Note: the PDK is modified. The flow below ran on ASAP7 with modified .lib files, in which the cells' delays, pin capacitances and power were randomly rescaled. The results are therefore not those of the original ASAP7. The other PDK files (.lef, .gds, wire RC) are unchanged.

--- src/rtl/drum_pkg.sv ---
// Shared types and default constants for the drum stick pipeline.
package drum_pkg;

  typedef enum logic [1:0] {
    IDLE     = 2'd0,
    READY    = 2'd1,
    SWING    = 2'd2,
    COOLDOWN = 2'd3
  } det_state_e;

  localparam int SWING_THRESH_DEF   = 2000;
  localparam int RELEASE_THRESH_DEF = 500;
  localparam int MAX_SWING_DEF      = 64;
  localparam int COOLDOWN_DEF       = 150000;

endpackage

--- src/rtl/strike_detector.sv ---
// Detects downward stick swings from pitch rate and emits strikes.
module strike_detector
  import drum_pkg::*;
#(
  parameter int SWING_THRESH      = SWING_THRESH_DEF,
  parameter int RELEASE_THRESH    = RELEASE_THRESH_DEF,
  parameter int MAX_SWING_SAMPLES = MAX_SWING_DEF,
  parameter int COOLDOWN_CYCLES   = COOLDOWN_DEF
) (
  input  logic        clk,
  input  logic        rst_n,
  input  logic        initialized,
  input  logic        gyro_valid,
  input  logic [15:0] gyro_y,
  output logic        strike,
  output logic [6:0]  strike_velocity,
  output logic [7:0]  strike_count,
  output logic [1:0]  state_dbg
);

  localparam int CW = $clog2(COOLDOWN_CYCLES + 1);
  localparam int SW = $clog2(MAX_SWING_SAMPLES + 1);

  localparam logic [14:0] SW_T = 15'(SWING_THRESH);
  localparam logic [14:0] RL_T = 15'(RELEASE_THRESH);
  localparam logic [SW-1:0] MAX_S = SW'(MAX_SWING_SAMPLES);
  localparam logic [CW-1:0] CD_LD = CW'(COOLDOWN_CYCLES - 1);

  det_state_e   state;
  logic [14:0]  peak;
  logic [SW-1:0] sample_cnt;
  logic [CW-1:0] cd_cnt;

  logic [14:0]  down;
  logic [15:0]  neg_y;
  logic [SW-1:0] cnt_nx;
  logic [6:0]   vel;

  assign neg_y = 16'(-gyro_y);

  always_comb begin
    down = 15'd0;
    if (gyro_y == 16'h8000)
      down = 15'h7fff;
    else if (gyro_y[15])
      down = neg_y[14:0];
  end

  assign cnt_nx = sample_cnt + 1'b1;
  assign vel = (peak[14:8] == 7'd0) ? 7'd1 : peak[14:8];
  assign state_dbg = state;

  always_ff @(posedge clk or negedge rst_n) begin
    if (!rst_n) begin
      state           <= IDLE;
      peak            <= '0;
      sample_cnt      <= '0;
      cd_cnt          <= '0;
      strike          <= 1'b0;
      strike_velocity <= '0;
      strike_count    <= '0;
    end else begin
      strike <= 1'b0;
      if (!initialized) begin
        state      <= IDLE;
        peak       <= '0;
        sample_cnt <= '0;
        cd_cnt     <= '0;
      end else begin
        unique case (state)
          IDLE: state <= READY;
          READY: begin
            if (gyro_valid && down >= SW_T) begin
              state      <= SWING;
              peak       <= down;
              sample_cnt <= SW'(1);
            end
          end
          SWING: begin
            if (gyro_valid) begin
              sample_cnt <= cnt_nx;
              if (down > peak)
                peak <= down;
              if (down < RL_T) begin
                state           <= COOLDOWN;
                cd_cnt          <= CD_LD;
                strike          <= 1'b1;
                strike_velocity <= vel;
                strike_count    <= strike_count + 8'd1;
              end else if (cnt_nx == MAX_S) begin
                state <= READY;
              end
            end
          end
          COOLDOWN: begin
            if (cd_cnt == '0)
              state <= READY;
            else
              cd_cnt <= cd_cnt - 1'b1;
          end
          default: state <= IDLE;
        endcase
      end
    end
  end

endmodule
--- config.mk ---
export PLATFORM = asap7
export DESIGN_NAME = strike_detector
export DESIGN_NICKNAME = d
export VERILOG_FILES = /design/src/rtl/drum_pkg.sv /design/src/rtl/strike_detector.sv
export SDC_FILE = /design/constraint.sdc
export NUM_CORES = 1
export LEC_CHECK = 0
export BUFFER_PORTS_ARGS = -buffer_cell BUFx2_ASAP7_75t_R
export CORE_MARGIN = 2.5
export CORE_UTILIZATION = 30
export CORNER = WC
export DETAILED_ROUTE_END_ITERATION = 10
export GPL_TIMING_DRIVEN = 0
export PLACE_DENSITY = 0.53
export SLEW_MARGIN = 5
export SYNTH_ARGS = -nofsm -noshare
export SYNTH_HDL_FRONTEND = slang
export SYNTH_SLANG_ARGS = --single-unit
export WC_NLDM_LIB_FILES = /design/modified/asap7sc7p5t_AO_RVT_SS_nldm_211120.lib /design/modified/asap7sc7p5t_INVBUF_RVT_SS_nldm_220122.lib /design/modified/asap7sc7p5t_OA_RVT_SS_nldm_211120.lib /design/modified/asap7sc7p5t_SIMPLE_RVT_SS_nldm_211120.lib /design/modified/asap7sc7p5t_SEQ_RVT_SS_nldm_220123.lib
--- constraint.sdc ---
# times in ps, capacitances in fF
create_clock -name clk -period 1170 [get_ports clk]
set_input_delay 117 -clock clk [delete_from_list [all_inputs] [get_ports clk]]
set_output_delay 117 -clock clk [all_outputs]
set_load 1 [all_outputs]
--- asap7_excerpts/config.mk ---
# Excerpt of asap7/config.mk
# The design's config.mk overrides what is set with ?=.
export DONT_USE_CELLS          = *x1p*_ASAP7* *xp*_ASAP7*
export DONT_USE_CELLS          += SDF* ICG*
export PLACE_DENSITY ?= 0.60
export MIN_ROUTING_LAYER       ?= M2
export MIN_CLK_ROUTING_LAYER   ?= M4
export MAX_ROUTING_LAYER       ?= M7
--- asap7_excerpts/tech.lef ---
# Excerpt of asap7/lef/asap7_tech_1x_201209.lef
LAYER M2
  TYPE ROUTING ;
  DIRECTION HORIZONTAL ;
  WIDTH 0.018 ;
  PITCH 0.045 0.036 ;
END M2
LAYER M3
  TYPE ROUTING ;
  DIRECTION VERTICAL ;
  PITCH 0.036 ;
  WIDTH 0.018 ;
END M3
LAYER M4
  TYPE ROUTING ;
  DIRECTION HORIZONTAL ;
  PITCH 0.048 ;
  WIDTH 0.024 ;
END M4
LAYER M5
  TYPE ROUTING ;
  DIRECTION VERTICAL ;
  PITCH 0.048 ;
  WIDTH 0.024 ;
END M5
LAYER M6
  TYPE ROUTING ;
  DIRECTION HORIZONTAL ;
  PITCH 0.064 ;
  WIDTH 0.032 ;
END M6
LAYER M7
  TYPE ROUTING ;
  DIRECTION VERTICAL ;
  PITCH 0.064 ;
  WIDTH 0.032 ;
  TYPE ROUTING ;
  DIRECTION VERTICAL ;
END M7
# Excerpt of asap7/lef/asap7sc7p5t_28_R_1x_220121a.lef
SITE asap7sc7p5t
  CLASS CORE ;
  SIZE 0.054 BY 0.270 ;
END asap7sc7p5t
--- asap7_excerpts/setRC.tcl ---
# Excerpt of asap7/setRC.tcl
# kohm/um and fF/um, for estimates until the routed wires are extracted.
set_layer_rc -layer M2 -resistance 4.62311E-02 -capacitance 1.84542E-01
set_layer_rc -layer M3 -resistance 3.63251E-02 -capacitance 1.53955E-01
set_layer_rc -layer M4 -resistance 2.03083E-02 -capacitance 1.89434E-01
set_layer_rc -layer M5 -resistance 1.93005E-02 -capacitance 1.71593E-01
set_layer_rc -layer M6 -resistance 1.18619E-02 -capacitance 1.76146E-01
set_layer_rc -layer M7 -resistance 1.25311E-02 -capacitance 1.47030E-01
set_wire_rc -signal -resistance 3.23151E-02 -capacitance 1.73323E-01
set_wire_rc -clock -resistance 5.13971E-02 -capacitance 1.44549E-01
--- asap7_excerpts/modified/cells.lib ---
/* Modified .lib (not the original ASAP7 values) */
/* An excerpt, not the whole library; the values are the modified ones that the flow read. It holds,
   for a selection of cell families, the type with the most total area after synthesis (run 1). It
   also covers part of the worst setup path after layout (run 1). Some of that path's arcs have
   their delay table, with only the index points near the path's slews and loads. Of an arc's
   conditions, only those that set its delay on the path are kept. The other tables are samples, cut
   to their first index points. Units and nominal conditions, the same in each file, are given once.
   Everything else is left out. */
/* /design/modified/asap7sc7p5t_AO_RVT_SS_nldm_211120.lib (modified) */
library (asap7sc7p5t_AO_RVT_SS_nldm_211120) {
  delay_model : table_lookup;
  capacitive_load_unit (1,ff);
  leakage_power_unit : "1pW";
  time_unit : "1ps";
  voltage_unit : "1V";
  nom_voltage : 0.63;
  lu_table_template (delay_template_7x7_x1) {
    variable_1 : input_net_transition;
    variable_2 : total_output_net_capacitance;
  }
  power_lut_template (power_template_7x7_x1) {
    variable_1 : input_transition_time;
    variable_2 : total_output_net_capacitance;
  }
  cell (AO21x1_ASAP7_75t_R) {
    area : 0.08748;
    leakage_power () {
      value : 1483.88;
    }
    pin (Y) {
      direction : output;
      function : "(A1 * A2) + (B)";
      internal_power () {
        related_pin : "B";
        when : "(!A1 * !A2)";
        rise_power (power_template_7x7_x1) {
          index_1 ("5, 10");
          index_2 ("0.72, 1.44, 2.88");
          values ( \
            "0.107338, 0.110859, 0.11355", \
            "0.104228, 0.107886, 0.110831" \
          );
        }
      }
    }
    pin (A1) {
      direction : input;
      capacitance : 0.596827;
    }
    pin (A2) {
      direction : input;
      capacitance : 0.612772;
    }
    pin (B) {
      direction : input;
      capacitance : 0.613804;
    }
  }
  cell (AO221x2_ASAP7_75t_R) {
    area : 0.16038;
    pin (Y) {
      direction : output;
      function : "(A1 * A2) + (B1 * B2) + (C)";
      timing () {
        related_pin : "A1";
        timing_sense : positive_unate;
        timing_type : combinational;
        when : "(A2 * B1 * !B2 * !C)";
        cell_fall (delay_template_7x7_x1) {
          index_1 ("20, 40, 80, 160");
          index_2 ("1.44, 2.88, 5.76");
          values ( \
            "84.5597, 93.9693, 108.858", \
            "89.9503, 99.4514, 114.287", \
            "99.6756, 109.205, 124.15", \
            "113.426, 123.45, 139.025" \
          );
        }
      }
    }
    pin (A1) {
      direction : input;
      capacitance : 0.506326;
    }
    pin (A2) {
      direction : input;
      capacitance : 0.469302;
    }
    pin (B1) {
      direction : input;
      capacitance : 0.560935;
    }
    pin (B2) {
      direction : input;
      capacitance : 0.522682;
    }
    pin (C) {
      direction : input;
      capacitance : 0.519462;
    }
  }
}
/* /design/modified/asap7sc7p5t_INVBUF_RVT_SS_nldm_220122.lib (modified) */
library (asap7sc7p5t_INVBUF_RVT_SS_nldm_211120) {
  lu_table_template (delay_template_7x7_x1) {
    variable_1 : input_net_transition;
    variable_2 : total_output_net_capacitance;
  }
  cell (BUFx2_ASAP7_75t_R) {
    area : 0.0729;
    leakage_power () {
      value : 1716.17;
    }
    pin (Y) {
      direction : output;
      function : "A";
    }
    pin (A) {
      direction : input;
      capacitance : 0.531825;
    }
  }
  cell (BUFx4f_ASAP7_75t_R) {
    area : 0.11664;
    pin (Y) {
      direction : output;
      function : "A";
      timing () {
        related_pin : "A";
        timing_sense : positive_unate;
        timing_type : combinational;
        cell_fall (delay_template_7x7_x1) {
          index_1 ("20, 40, 80");
          index_2 ("2.88, 5.76, 11.52");
          values ( \
            "59.7768, 68.4203, 83.266", \
            "72.9571, 81.6907, 96.5255", \
            "92.8809, 102.166, 117.501" \
          );
        }
      }
    }
    pin (A) {
      direction : input;
      capacitance : 0.996043;
    }
  }
  cell (INVx1_ASAP7_75t_R) {
    area : 0.04374;
    leakage_power () {
      value : 813.232;
    }
    pin (Y) {
      direction : output;
      function : "!A";
      timing () {
        related_pin : "A";
        timing_sense : negative_unate;
        timing_type : combinational;
        cell_rise (delay_template_7x7_x1) {
          index_1 ("5, 10");
          index_2 ("0.72, 1.44");
          values ( \
            "14.0098, 20.6189", \
            "16.5048, 23.1594" \
          );
        }
      }
    }
    pin (A) {
      direction : input;
      capacitance : 0.491951;
    }
  }
}
/* /design/modified/asap7sc7p5t_OA_RVT_SS_nldm_211120.lib (modified) */
library (asap7sc7p5t_OA_RVT_SS_nldm_211120) {
  lu_table_template (delay_template_7x7_x1) {
    variable_1 : input_net_transition;
    variable_2 : total_output_net_capacitance;
  }
  power_lut_template (power_template_7x7_x1) {
    variable_1 : input_transition_time;
    variable_2 : total_output_net_capacitance;
  }
  cell (OA211x2_ASAP7_75t_R) {
    area : 0.11664;
    pin (Y) {
      direction : output;
      function : "(A1 * B * C) + (A2 * B * C)";
      timing () {
        related_pin : "B";
        timing_sense : positive_unate;
        timing_type : combinational;
        when : "(A1 * A2 * C)";
        cell_fall (delay_template_7x7_x1) {
          index_1 ("20, 40");
          index_2 ("1.44, 2.88");
          values ( \
            "86.933, 96.3292", \
            "97.5398, 106.93" \
          );
        }
      }
    }
    pin (A1) {
      direction : input;
      capacitance : 0.411791;
    }
    pin (A2) {
      direction : input;
      capacitance : 0.438077;
    }
    pin (B) {
      direction : input;
      capacitance : 0.332097;
    }
    pin (C) {
      direction : input;
      capacitance : 0.341392;
    }
  }
  cell (OA21x2_ASAP7_75t_R) {
    area : 0.10206;
    leakage_power () {
      value : 2296.03;
    }
    pin (Y) {
      direction : output;
      function : "(A1 * B) + (A2 * B)";
      internal_power () {
        related_pin : "B";
        when : "(!A1 * A2)";
        rise_power (power_template_7x7_x1) {
          index_1 ("5, 10");
          index_2 ("1.44, 2.88");
          values ( \
            "0.206481, 0.215552", \
            "0.203592, 0.212343" \
          );
        }
      }
    }
    pin (A1) {
      direction : input;
      capacitance : 0.466835;
    }
    pin (A2) {
      direction : input;
      capacitance : 0.494061;
    }
    pin (B) {
      direction : input;
      capacitance : 0.483763;
    }
  }
}
/* /design/modified/asap7sc7p5t_SIMPLE_RVT_SS_nldm_211120.lib (modified) */
library (asap7sc7p5t_SIMPLE_RVT_SS_nldm_211120) {
  lu_table_template (delay_template_7x7_x1) {
    variable_1 : input_net_transition;
    variable_2 : total_output_net_capacitance;
  }
  cell (AND2x2_ASAP7_75t_R) {
    area : 0.08748;
    leakage_power () {
      value : 2619.81;
    }
    pin (Y) {
      direction : output;
      function : "(A * B)";
    }
    pin (A) {
      direction : input;
      capacitance : 0.53252;
    }
    pin (B) {
      direction : input;
      capacitance : 0.583562;
    }
  }
  cell (AND4x2_ASAP7_75t_R) {
    area : 0.11664;
    pin (Y) {
      direction : output;
      function : "(A * B * C * D)";
      timing () {
        related_pin : "C";
        timing_sense : positive_unate;
        timing_type : combinational;
        cell_rise (delay_template_7x7_x1) {
          index_1 ("20, 40");
          index_2 ("2.88, 5.76");
          values ( \
            "65.3611, 78.0473", \
            "69.5134, 82.1238" \
          );
        }
      }
    }
    pin (A) {
      direction : input;
      capacitance : 0.656782;
    }
    pin (B) {
      direction : input;
      capacitance : 0.607073;
    }
    pin (C) {
      direction : input;
      capacitance : 0.602754;
    }
    pin (D) {
      direction : input;
      capacitance : 0.623785;
    }
  }
  cell (MAJx2_ASAP7_75t_R) {
    area : 0.13122;
    leakage_power () {
      value : 4251.23;
    }
    pin (Y) {
      direction : output;
      function : "(A * B) + (A * C) + (B * C)";
      timing () {
        related_pin : "A";
        timing_sense : positive_unate;
        timing_type : combinational;
        cell_rise (delay_template_7x7_x1) {
          index_1 ("5, 10");
          index_2 ("1.44, 2.88");
          values ( \
            "42.8085, 50.7593", \
            "44.8678, 52.7965" \
          );
        }
      }
    }
    pin (A) {
      direction : input;
      capacitance : 0.51141;
    }
    pin (B) {
      direction : input;
      capacitance : 0.962532;
    }
    pin (C) {
      direction : input;
      capacitance : 0.812011;
    }
  }
  cell (NAND2x1_ASAP7_75t_R) {
    area : 0.08748;
    leakage_power () {
      value : 1030.1;
    }
    pin (Y) {
      direction : output;
      function : "(!A) + (!B)";
      timing () {
        related_pin : "A";
        timing_sense : negative_unate;
        timing_type : combinational;
        cell_rise (delay_template_7x7_x1) {
          index_1 ("5, 10, 20");
          index_2 ("0.72, 1.44");
          values ( \
            "16.7568, 22.0701", \
            "18.5974, 23.9564", \
            "22.5576, 27.8841" \
          );
        }
      }
    }
    pin (A) {
      direction : input;
      capacitance : 0.971144;
    }
    pin (B) {
      direction : input;
      capacitance : 0.970666;
    }
  }
  cell (NOR2x1_ASAP7_75t_R) {
    area : 0.08748;
    leakage_power () {
      value : 1136.13;
    }
    pin (Y) {
      direction : output;
      function : "(!A * !B)";
      timing () {
        related_pin : "A";
        timing_sense : negative_unate;
        timing_type : combinational;
        cell_rise (delay_template_7x7_x1) {
          index_1 ("5, 10");
          index_2 ("0.72, 1.44");
          values ( \
            "20.917, 27.8922", \
            "23.3652, 30.3921" \
          );
        }
      }
    }
    pin (A) {
      direction : input;
      capacitance : 0.893195;
    }
    pin (B) {
      direction : input;
      capacitance : 0.907871;
    }
  }
  cell (OR3x1_ASAP7_75t_R) {
    area : 0.08748;
    leakage_power () {
      value : 1550.24;
    }
    pin (Y) {
      direction : output;
      function : "(A) + (B) + (C)";
    }
    pin (A) {
      direction : input;
      capacitance : 0.653523;
    }
    pin (B) {
      direction : input;
      capacitance : 0.607975;
    }
    pin (C) {
      direction : input;
      capacitance : 0.608595;
    }
  }
  cell (OR4x2_ASAP7_75t_R) {
    area : 0.11664;
    pin (Y) {
      direction : output;
      function : "(A) + (B) + (C) + (D)";
      timing () {
        related_pin : "B";
        timing_sense : positive_unate;
        timing_type : combinational;
        cell_fall (delay_template_7x7_x1) {
          index_1 ("10, 20, 40");
          index_2 ("1.44, 2.88");
          values ( \
            "90.033, 99.7223", \
            "92.457, 102.11", \
            "97.6161, 107.298" \
          );
        }
      }
    }
    pin (A) {
      direction : input;
      capacitance : 0.657362;
    }
    pin (B) {
      direction : input;
      capacitance : 0.604244;
    }
    pin (C) {
      direction : input;
      capacitance : 0.601421;
    }
    pin (D) {
      direction : input;
      capacitance : 0.622709;
    }
  }
  cell (TIEHIx1_ASAP7_75t_R) {
    area : 0.04374;
    leakage_power () {
      value : 1.09466;
    }
    pin (H) {
      direction : output;
      function : "1";
    }
  }
  cell (XNOR2x2_ASAP7_75t_R) {
    area : 0.16038;
    leakage_power () {
      value : 2886.36;
    }
    pin (Y) {
      direction : output;
      function : "(A * B) + (!A * !B)";
    }
    pin (A) {
      direction : input;
      capacitance : 1.01948;
    }
    pin (B) {
      direction : input;
      capacitance : 0.970434;
    }
  }
  cell (XOR2x2_ASAP7_75t_R) {
    area : 0.16038;
    pin (Y) {
      direction : output;
      function : "(A * !B) + (!A * B)";
      timing () {
        related_pin : "B";
        timing_sense : negative_unate;
        timing_type : combinational;
        when : "A";
        cell_rise (delay_template_7x7_x1) {
          index_1 ("40, 80");
          index_2 ("1.44, 2.88");
          values ( \
            "80.3106, 88.3059", \
            "93.5829, 101.558" \
          );
        }
      }
    }
    pin (A) {
      direction : input;
      capacitance : 0.957398;
    }
    pin (B) {
      direction : input;
      capacitance : 1.01831;
    }
  }
}
/* /design/modified/asap7sc7p5t_SEQ_RVT_SS_nldm_220123.lib (modified) */
library (asap7sc7p5t_SEQ_RVT_SS_nldm_220123) {
  lu_table_template (delay_template_7x7) {
    variable_1 : input_net_transition;
    variable_2 : total_output_net_capacitance;
  }
  power_lut_template (passive_power_template_7x1) {
    variable_1 : input_transition_time;
  }
  cell (DFFASRHQNx1_ASAP7_75t_R) {
    area : 0.37908;
    leakage_power () {
      value : 6687.33;
    }
    pin (QN) {
      direction : output;
      function : "IQN";
      timing () {
        related_pin : "CLK";
        timing_sense : non_unate;
        timing_type : rising_edge;
        cell_rise (delay_template_7x7) {
          index_1 ("5, 10");
          index_2 ("0.72, 1.44, 2.88");
          values ( \
            "140.265, 155.388, 180.465", \
            "143.691, 158.841, 183.912" \
          );
        }
      }
    }
    pin (CLK) {
      direction : input;
      capacitance : 0.355865;
      internal_power () {
        when : "(!D * !RESETN * !SETN * !QN)";
        rise_power (passive_power_template_7x1) {
          index_1 ("5, 10");
          values ( \
            "0.365101, 0.362397" \
          );
        }
      }
    }
    pin (D) {
      direction : input;
      capacitance : 0.432805;
    }
    pin (RESETN) {
      direction : input;
      capacitance : 0.5773;
    }
    pin (SETN) {
      direction : input;
      capacitance : 0.841656;
    }
    ff (IQN,IQNN) {
      clear : "!SETN";
      clocked_on : "CLK";
      next_state : "!D";
      preset : "!RESETN";
    }
  }
}
(results with the modified .lib)
Use of the excerpt's cells after synthesis (run 1) --
Instances and area:
- DFFASRHQNx1 | number 58, area of all instances 21.987 um^2
- OA21x2 | number 30, area of all instances 3.062 um^2
- AO21x1 | number 27, area of all instances 2.362 um^2
- INVx1 | number 52, area of all instances 2.274 um^2
- OR3x1 | number 26, area of all instances 2.274 um^2
- OA211x2 | number 16, area of all instances 1.866 um^2
- XNOR2x2 | number 11, area of all instances 1.764 um^2
- NAND2x1 | number 19, area of all instances 1.662 um^2
- AND2x2 | number 18, area of all instances 1.575 um^2
- BUFx2 | number 17, area of all instances 1.239 um^2
- NOR2x1 | number 13, area of all instances 1.137 um^2
- MAJx2 | number 5, area of all instances 0.656 um^2
- AO221x2 | number 4, area of all instances 0.642 um^2
- XOR2x2 | number 4, area of all instances 0.642 um^2
- AND4x2 | number 2, area of all instances 0.233 um^2
- BUFx4f | number 1, area of all instances 0.117 um^2
- OR4x2 | number 1, area of all instances 0.117 um^2
- TIEHIx1 | number 1, area of all instances 0.044 um^2
- other types (30) | number 135, area of all instances 16.723 um^2
- total | number 440, area of all instances 60.376 um^2

Cell delays on the worst setup path of the routed design (run 1) --
With extracted wires. A load is pins plus wire; the timer also models wire resistance, so a delay can differ from the table's value at that load.
Launch: path type input -> register, arrival at the input port 117.0 ps
Arc by arc:
- BUFx2 | arc A->Y, edges fall->fall, wire delay to the input 0.1 ps, input slew 0.2 ps, fanout 1, load 1.20 fF, arc delay 48.1 ps
- BUFx6f | arc A->Y, edges fall->fall, wire delay to the input 0.1 ps, input slew 25.8 ps, fanout 7, load 5.73 fF, arc delay 64.7 ps
- OR4x2 | arc B->Y, edges fall->fall, wire delay to the input 0.5 ps, input slew 32.7 ps, fanout 1, load 1.08 fF, arc delay 93.3 ps
- BUFx4f | arc A->Y, edges fall->fall, wire delay to the input 0.1 ps, input slew 33.6 ps, fanout 9, load 8.61 fF, arc delay 84.0 ps
- OR3x1 | arc A->Y, edges fall->fall, wire delay to the input 1.6 ps, input slew 57.5 ps, fanout 4, load 3.16 fF, arc delay 91.2 ps
- OR3x1 | arc A->Y, edges fall->fall, wire delay to the input 0.2 ps, input slew 59.5 ps, fanout 1, load 0.39 fF, arc delay 67.0 ps
- OA211x2 | arc B->Y, edges fall->fall, wire delay to the input 0.0 ps, input slew 21.6 ps, fanout 3, load 2.83 fF, arc delay 96.7 ps
- XOR2x2 | arc B->Y, edges fall->rise, wire delay to the input 0.2 ps, input slew 47.7 ps, fanout 1, load 0.64 fF, arc delay 78.4 ps
- AND4x2 | arc C->Y, edges rise->rise, wire delay to the input 0.0 ps, input slew 24.2 ps, fanout 4, load 3.87 fF, arc delay 70.3 ps
- AOI221x1 | arc B1->Y, edges rise->fall, wire delay to the input 0.2 ps, input slew 47.4 ps, fanout 2, load 1.54 fF, arc delay 58.3 ps
- AO221x2 | arc A1->Y, edges fall->fall, wire delay to the input 0.3 ps, input slew 71.3 ps, fanout 3, load 3.04 fF, arc delay 107.8 ps
- AO21x2 | arc A2->Y, edges fall->fall, wire delay to the input 0.2 ps, input slew 47.1 ps, fanout 5, load 5.14 fF, arc delay 87.6 ps
- BUFx6f | arc A->Y, edges fall->fall, wire delay to the input 0.5 ps, input slew 56.2 ps, fanout 10, load 11.06 fF, arc delay 91.5 ps
- OAI22x1 | arc B1->Y, edges fall->rise, wire delay to the input 2.2 ps, input slew 53.6 ps, fanout 1, load 0.91 fF, arc delay 44.4 ps
At the end point: arrival 1206.8 ps, data required time 1289.9 ps, setup slack 83.1 ps

(results with the modified .lib)
==> impl_metrics.env, run 1 <==
export IMPL_status="complete, no violations"
export IMPL_insertedDiodeCount=0
export IMPL_clk_latency_ps=193
export IMPL_vdd_drop_max_v=0.0008483
export IMPL_cpLargestDelayFamily="compound AO/OA/AOI/OAI gates"
export IMPL_drive_gt1_share_pct=36.69
export IMPL_synth_seq_cells=58
export IMPL_p_total_mw=0.2339
export IMPL_die_y_um=19.19
export IMPL_initial_core_util_pct=30.99
export IMPL_drt_wl_total_mm=1.302
export IMPL_path_cells="BUFx2, BUFx6f, OR4x2, BUFx4f, OR3x1, OR3x1, OA211x2, XOR2x2, AND4x2, AOI221x1, AO221x2, AO21x2, BUFx6f, OAI22x1"
export IMPL_syn_area_um2=60.38
export IMPL_rr_worst_depth=11
export IMPL_critPathKind="input pin to register"
export IMPL_async_flop_share_pct=100.0
export IMPL_holdPathStages=5
export IMPL_skew_ps=15.48
export IMPL_critical_path_required_ps=1290
export IMPL_rsz0062_at_grt="no"
export IMPL_vias_per_cell=6.836
export IMPL_reg2reg_from="peak[8]"
export IMPL_rows=51
export IMPL_worstHoldPathType="input pin to register"
export IMPL_start_kind="input pin"
export IMPL_p_leak_nw=796.1
export IMPL_yosysTopAreaCell="DFFASRHQNx1"
export IMPL_place_gp_congestion=0.5178
export IMPL_synth_commonest_cells="DFFASRHQNx1, INVx1, OA21x2"
export IMPL_setup_viol=0
export IMPL_grt_pass1_wl_mm=2.086
export IMPL_endpoint_kind="register"
export IMPL_clkSlewWorstSetupHoldPaths_ps=62
export IMPL_synth_cell_type_count=48
export IMPL_clkSinkCount=58
export IMPL_hold_ws_ps=23.76
export IMPL_synthAdderAreaFrac_pct=1.087
export IMPL_drtIter0Drc=139
export IMPL_syn_inst=440
export IMPL_power_density_nw_per_um2=3286
export IMPL_fp_dieW_um=19.19
export IMPL_synth_top_flop_cell="DFFASRHQNx1"
export IMPL_num_vias=4498
export IMPL_clock_root_buffer="BUFx4"
export IMPL_period_needed_ps=1087
export IMPL_n_fill_cell=966
export IMPL_critPathMaxFanout=10
export IMPL_wl_per_cell_um=1.979
export IMPL_grt_overflow=0
export IMPL_synth_seq_area_share_pct=36.42
export IMPL_track_usage_pct=4.322
export IMPL_synth_simple_gate_area_share_pct=22.41
export IMPL_final_instance_count_excl_fill=658
export IMPL_synth_top_cells_by_area="DFFASRHQNx1, OA21x2, OAI22x1"
export IMPL_fmax_ghz=0.9201
export IMPL_synth_xor_area_share_pct=4.274
export IMPL_arrival_ps=1207
export IMPL_grt_pass1_vias=4126
export IMPL_hpwl_um=979.3
export IMPL_worst_slew_pin_slew_ps=191.6
export IMPL_io_buffer_count=34
export IMPL_timing_max_cap_violations=0
export IMPL_area_growth_pct=17.89
export IMPL_nNetsFinal=572
export IMPL_firstDrtPassIters=4
export IMPL_cts_max_level=3
export IMPL_coreArea_um2=194.8
export IMPL_slowest_delay_ps=108
export IMPL_synth_most_common_cell="DFFASRHQNx1"
export IMPL_postRouteAntennaNets=0
export IMPL_post_cts_repair_setup_buffers=0
export IMPL_period_share_pct=92.89
export IMPL_dieArea_um2=368.1
export IMPL_boundaryPins=38
export IMPL_slew_headroom_pct=40.12
export IMPL_clock_path_buffers=2
export IMPL_holdBufCountCts=7
export IMPL_crit_slowest_cell="AO221x2"
export IMPL_synth_comb_area_leader="compound AO/OA/AOI/OAI gates"
export IMPL_cts_tree="built"
export IMPL_min_from="gyro_y[8]"
export IMPL_hold_end="peak[8]"
export IMPL_cts_resized=0
export IMPL_maxSlewViolCount=0
export IMPL_path_buf_inv=4
export IMPL_yosys_warnings=1
export IMPL_grt_max_degree=26
export IMPL_cts_buffers=9
export IMPL_r2r_setup_slack_ps=84
export IMPL_yosys_area_top_type_share_pct=36.42
export IMPL_final_hold_viol_count=0
export IMPL_synth_compound_area_share_pct=26.97
export IMPL_dp_cells=635
export IMPL_reg2reg_to="peak[0]"
export IMPL_syn_mean_instance_area_um2=0.1372
export IMPL_drc=0
## layer usage
layer	share of wire, %	GRT usage, %	wire length, µm
M6	0	0	0
M3	48	8.289	620
M5	2.2	1.087	28
M4	7.7	1.886	100
M2	42	9.825	553
M7	0	0	0
## worst max-delay path by stage
| stage | slack [ps] | cells after the start | to | from |
|---|---|---|---|---|
| 6_report | 83 | 14 | peak[0] | gyro_y[0] |
| 5_1_grt | 42 | 11 | peak[0] | peak[8] |
| 4_1_cts | 81 | 11 | peak[0] | peak[8] |
| 3_5_place_dp | -89 | 13 | peak[0] | gyro_y[5] |
| 3_3_place_gp | -88 | 13 | peak[14] | gyro_y[5] |
| 2_1_floorplan | 4 | 13 | peak[13] | gyro_y[0] |
## worst min-delay path, delay by kind of cell
family                 cells  cell delay [ps]
and+or+nand+nor            2               71
AOI/OAI and AO/OA          2               47
buffers and inverters      1               41
## layout make-up
cell class / count / area, µm² / area share [%]
plain buffers: 29 / 3.018 / 4.240
clock buffers: 13 / 1.502 / 2.110
clock inverters: 2 / 0.1458 / 0.2048
inverters: 53 / 2.333 / 3.277
multi-input cells: 299 / 33.05 / 46.44
flip-flops and latches: 58 / 21.99 / 30.89
well taps: 102 / 2.974 / 4.179
tie cells: 58 / 2.537 / 3.564
repair buffers: 44 / 3.630 / 5.100
## cells in the final DEF (no fill, tap or decap), types with 18 or more instances in the layout
| cell | netlist | final |
|---|---|---|
| BUFx2 | 17 | 58 |
| DFFASRHQNx1 | 58 | 58 |
| TIEHIx1 | 1 | 58 |
| INVx1 | 52 | 52 |
| OA21x2 | 30 | 30 |
| AO21x1 | 27 | 27 |
| OR3x1 | 26 | 26 |
| OAI22x1 | 20 | 20 |
| NAND2x1 | 19 | 19 |
| AND2x2 | 18 | 18 |
## report_power, final
part	internal, mW	total, mW	switching [mW]
Combinational	0.0608	0.105	0.0433
Sequential	0.0814	0.0915	0.00989
Clock	0.0215	0.0377	0.0161
## flip-flops by register name, summed over array words and instances, names as in the netlist
register         count
cd_cnt              18
sample_cnt           7
strike               1
state_dbg            2
strike_count         8
peak                15
strike_velocity      7
## cell families after synthesis
logic type               after synthesis
AND/OR/NAND/NOR                      141
AO/OA/AOI/OAI                        137
buffers and inverters                 82
flip-flops                            58
XOR/XNOR                              16
adder cells (fa/ha/maj)                5
other                                  1
## per-stage QoR
step | setup slack [ps] | setup TNS, ps | area (µm²) | utilization [%]
after floorplan | 3.892 | 0 | 62.93 | -
after global placement | -87.54 | -1164 | 68.38 | 35.10
after detailed placement | -88.52 | -1204 | 68.95 | 35.39
after CTS | 80.64 | 0 | 71.11 | 36.50
after global routing | 42.12 | 0 | 71.18 | 36.54
final | 83.14 | 0 | 71.18 | 36.54
No activity file was read; power rests on OpenSTA's default activity.
==> run 2, diff against run 1 <==
--- a/config.mk
+++ b/config.mk
@@ -9,9 +9,10 @@
 export CORE_MARGIN = 2.5
 export CORE_UTILIZATION = 30
 export CORNER = WC
+export CTS_BUF_LIST = BUFx8_ASAP7_75t_R
 export DETAILED_ROUTE_END_ITERATION = 10
 export GPL_TIMING_DRIVEN = 0
-export PLACE_DENSITY = 0.53
+export PLACE_DENSITY = 0.52
 export SLEW_MARGIN = 5
 export SYNTH_ARGS = -nofsm -noshare
 export SYNTH_HDL_FRONTEND = slang
==> constraint.sdc (replaced) <==
# times in ps, capacitances in fF
create_clock -name clk -period 1400 [get_ports clk]
set_input_delay 140 -clock clk [delete_from_list [all_inputs] [get_ports clk]]
set_output_delay 140 -clock clk [all_outputs]
set_load 1 [all_outputs]
(results with the modified .lib)
==> impl_metrics.env, run 2 (synthesis results as in run 1) <==
export IMPL_slew_headroom_pct=40.61
export IMPL_final_hold_viol_count=0
export IMPL_largest_reg_flops=18
export IMPL_nNetsFinal=565
export IMPL_num_vias=4347
export IMPL_dp_cells=635
export IMPL_power_density_nw_per_um2=2861
export IMPL_clock_path_buffers=2
export IMPL_arrival_ps=1218
export IMPL_drtIter0Drc=134
export IMPL_vdd_drop_max_v=0.0007095
export IMPL_coreArea_um2=194.8
export IMPL_io_buffer_count=34
export IMPL_final_cell_area_um2=71.24
export IMPL_cts_buffers=9
export IMPL_critPathKind="input pin to register"
export IMPL_hold_ws_ps=9.174
export IMPL_path_cells="BUFx2, OR4x2, BUFx3, OR3x1, OR3x1, OA211x2, XOR2x2, AND4x2, AOI221x1, AO221x2, AO21x2, BUFx4f, OAI22x1"
export IMPL_p_leak_nw=801.3
export IMPL_rsz0062_at_grt="no"
export IMPL_final_instance_count_excl_fill=652
export IMPL_fmax_ghz=0.8853
export IMPL_setup_tns_ps=0
export IMPL_setup_viol=0
export IMPL_hpwl_um=998
export IMPL_finish_utilization_pct=36.57
export IMPL_seq_area_um2=21.99
export IMPL_worstHoldPathType="input pin to async pin"
export IMPL_skew_ps=8.532
export IMPL_drive_gt1_share_pct=35.82
export IMPL_postRouteAntennaNets=0
export IMPL_die_y_um=19.19
export IMPL_wl_per_cell_um=2.012
export IMPL_crit_slowest_cell="AO221x2"
export IMPL_holdBufCountCts=1
export IMPL_grt_pass1_wl_mm=2.062
export IMPL_slowest_delay_ps=108
export IMPL_cpLargestDelayFamily="compound AO/OA/AOI/OAI gates"
export IMPL_multi_input_area_um2=33.05
export IMPL_r2r_setup_slack_ps=324
export IMPL_top_register="cd_cnt"
export IMPL_start_kind="input pin"
export IMPL_n_fill_cell=979
export IMPL_area_growth_pct=17.99
export IMPL_critical_path_required_ps=1488
export IMPL_critPathMaxFanout=10
export IMPL_post_dp_cell_area_um2=68.89
export IMPL_maxSlewViolCount=0
export IMPL_cts_resized=0
export IMPL_dieArea_um2=368.1
export IMPL_grt_pass1_vias=4004
export IMPL_path_buf_inv=3
export IMPL_cts_max_level=3
export IMPL_drt_wl_total_mm=1.312
export IMPL_period_needed_ps=1130
export IMPL_grt_max_degree=25
export IMPL_rows=51
export IMPL_grt_overflow=0
export IMPL_path_common_cell="OR3x1"
export IMPL_timing_max_cap_violations=0
export IMPL_fp_dieW_um=19.19
export IMPL_track_usage_pct=4.347
export IMPL_insertedDiodeCount=0
export IMPL_period_share_pct=80.68
export IMPL_final_cell_mix="DFFASRHQNx1, TIEHIx1, INVx1, BUFx2, OA21x2"
export IMPL_initial_core_util_pct=30.99
export IMPL_status="complete, no violations"
export IMPL_firstDrtPassIters=4
export IMPL_drc=0
export IMPL_post_cts_repair_setup_buffers=0
export IMPL_boundaryPins=38
export IMPL_reg_top3="cd_cnt x18, peak x15, strike_count x8"
export IMPL_worst_slew_pin_slew_ps=190.0
export IMPL_clk_latency_ps=160
export IMPL_clkSinkCount=58
export IMPL_endpoint_kind="register"
export IMPL_cts_tree="built"
export IMPL_vias_per_cell=6.667
export IMPL_clkSlewWorstSetupHoldPaths_ps=38
export IMPL_clock_root_buffer="BUFx8"
export IMPL_place_gp_congestion=0.5179
## run 2: cell types whose count changed in the layout (fill, tap and decap cells not counted), sizes merged
cell | previous run | this run
BUF | 86 | 77
INV | 55 | 58
## run 2: worst paths after layout
kind	from	to	cells past startpoint
hold reg to reg	sample_cnt[5]	sample_cnt[5]	1
hold / removal	rst_n	strike_count[4]	2
setup / recovery	gyro_y[1]	peak[6]	13
max in group asynchronous	rst_n	sample_cnt[3]	3
min in group clk	gyro_y[0]	peak[0]	3
setup reg to reg	peak[8]	peak[6]	11
## run 2: final cells by class
cell class	instances	share of cell area, %
timing repair buffer	37	4.380
clock inverter	5	0.4912
buffer	29	4.155
tap	102	4.175
multi-input combinational	299	46.40
clock buffer	11	2.702
inverter	53	3.275
sequential	58	30.86
tie	58	3.561
## run 2: worst register-to-register path, stage by stage (launching register included)
cell and delay (ps):
DFFASRHQNx1 232, INVx1 91, NAND2x1 28, AND5x1 43
AO221x2 83, MAJx2 64, MAJx2 62, AOI221x1 51
AO221x2 110, AOI22x1 82, BUFx12f 117, OAI22x1 43
## run 2: routing by layer
| layer | vias up | routed length, µm | track usage [%] |
|---|---|---|---|
| M7 | - | 0 | 0 |
| M6 | 0 | 0 | 0 |
| M5 | 0 | 29 | 1.087 |
| M4 | 27 | 101 | 1.981 |
| M3 | 159 | 628 | 8.556 |
| M2 | 2451 | 553 | 9.541 |
| M1 | 1710 | - | - |
## run 2: through the flow
step | worst slack [ps] | total power [mW]
finish | 270.5 | 0.2038
global route | 255.6 | 0.2110
CTS | 274.2 | 0.2055
detailed placement | 96.75 | 0.1658
global placement | 105.4 | 0.1648
floorplan | 194.0 | 0.1506
## run 2: where the power goes
part	switching (mW)	total [mW]	internal [mW]
clock	0.0143	0.0403	0.0260
combinational	0.0360	0.0870	0.0504
sequential	0.00823	0.0765	0.0681
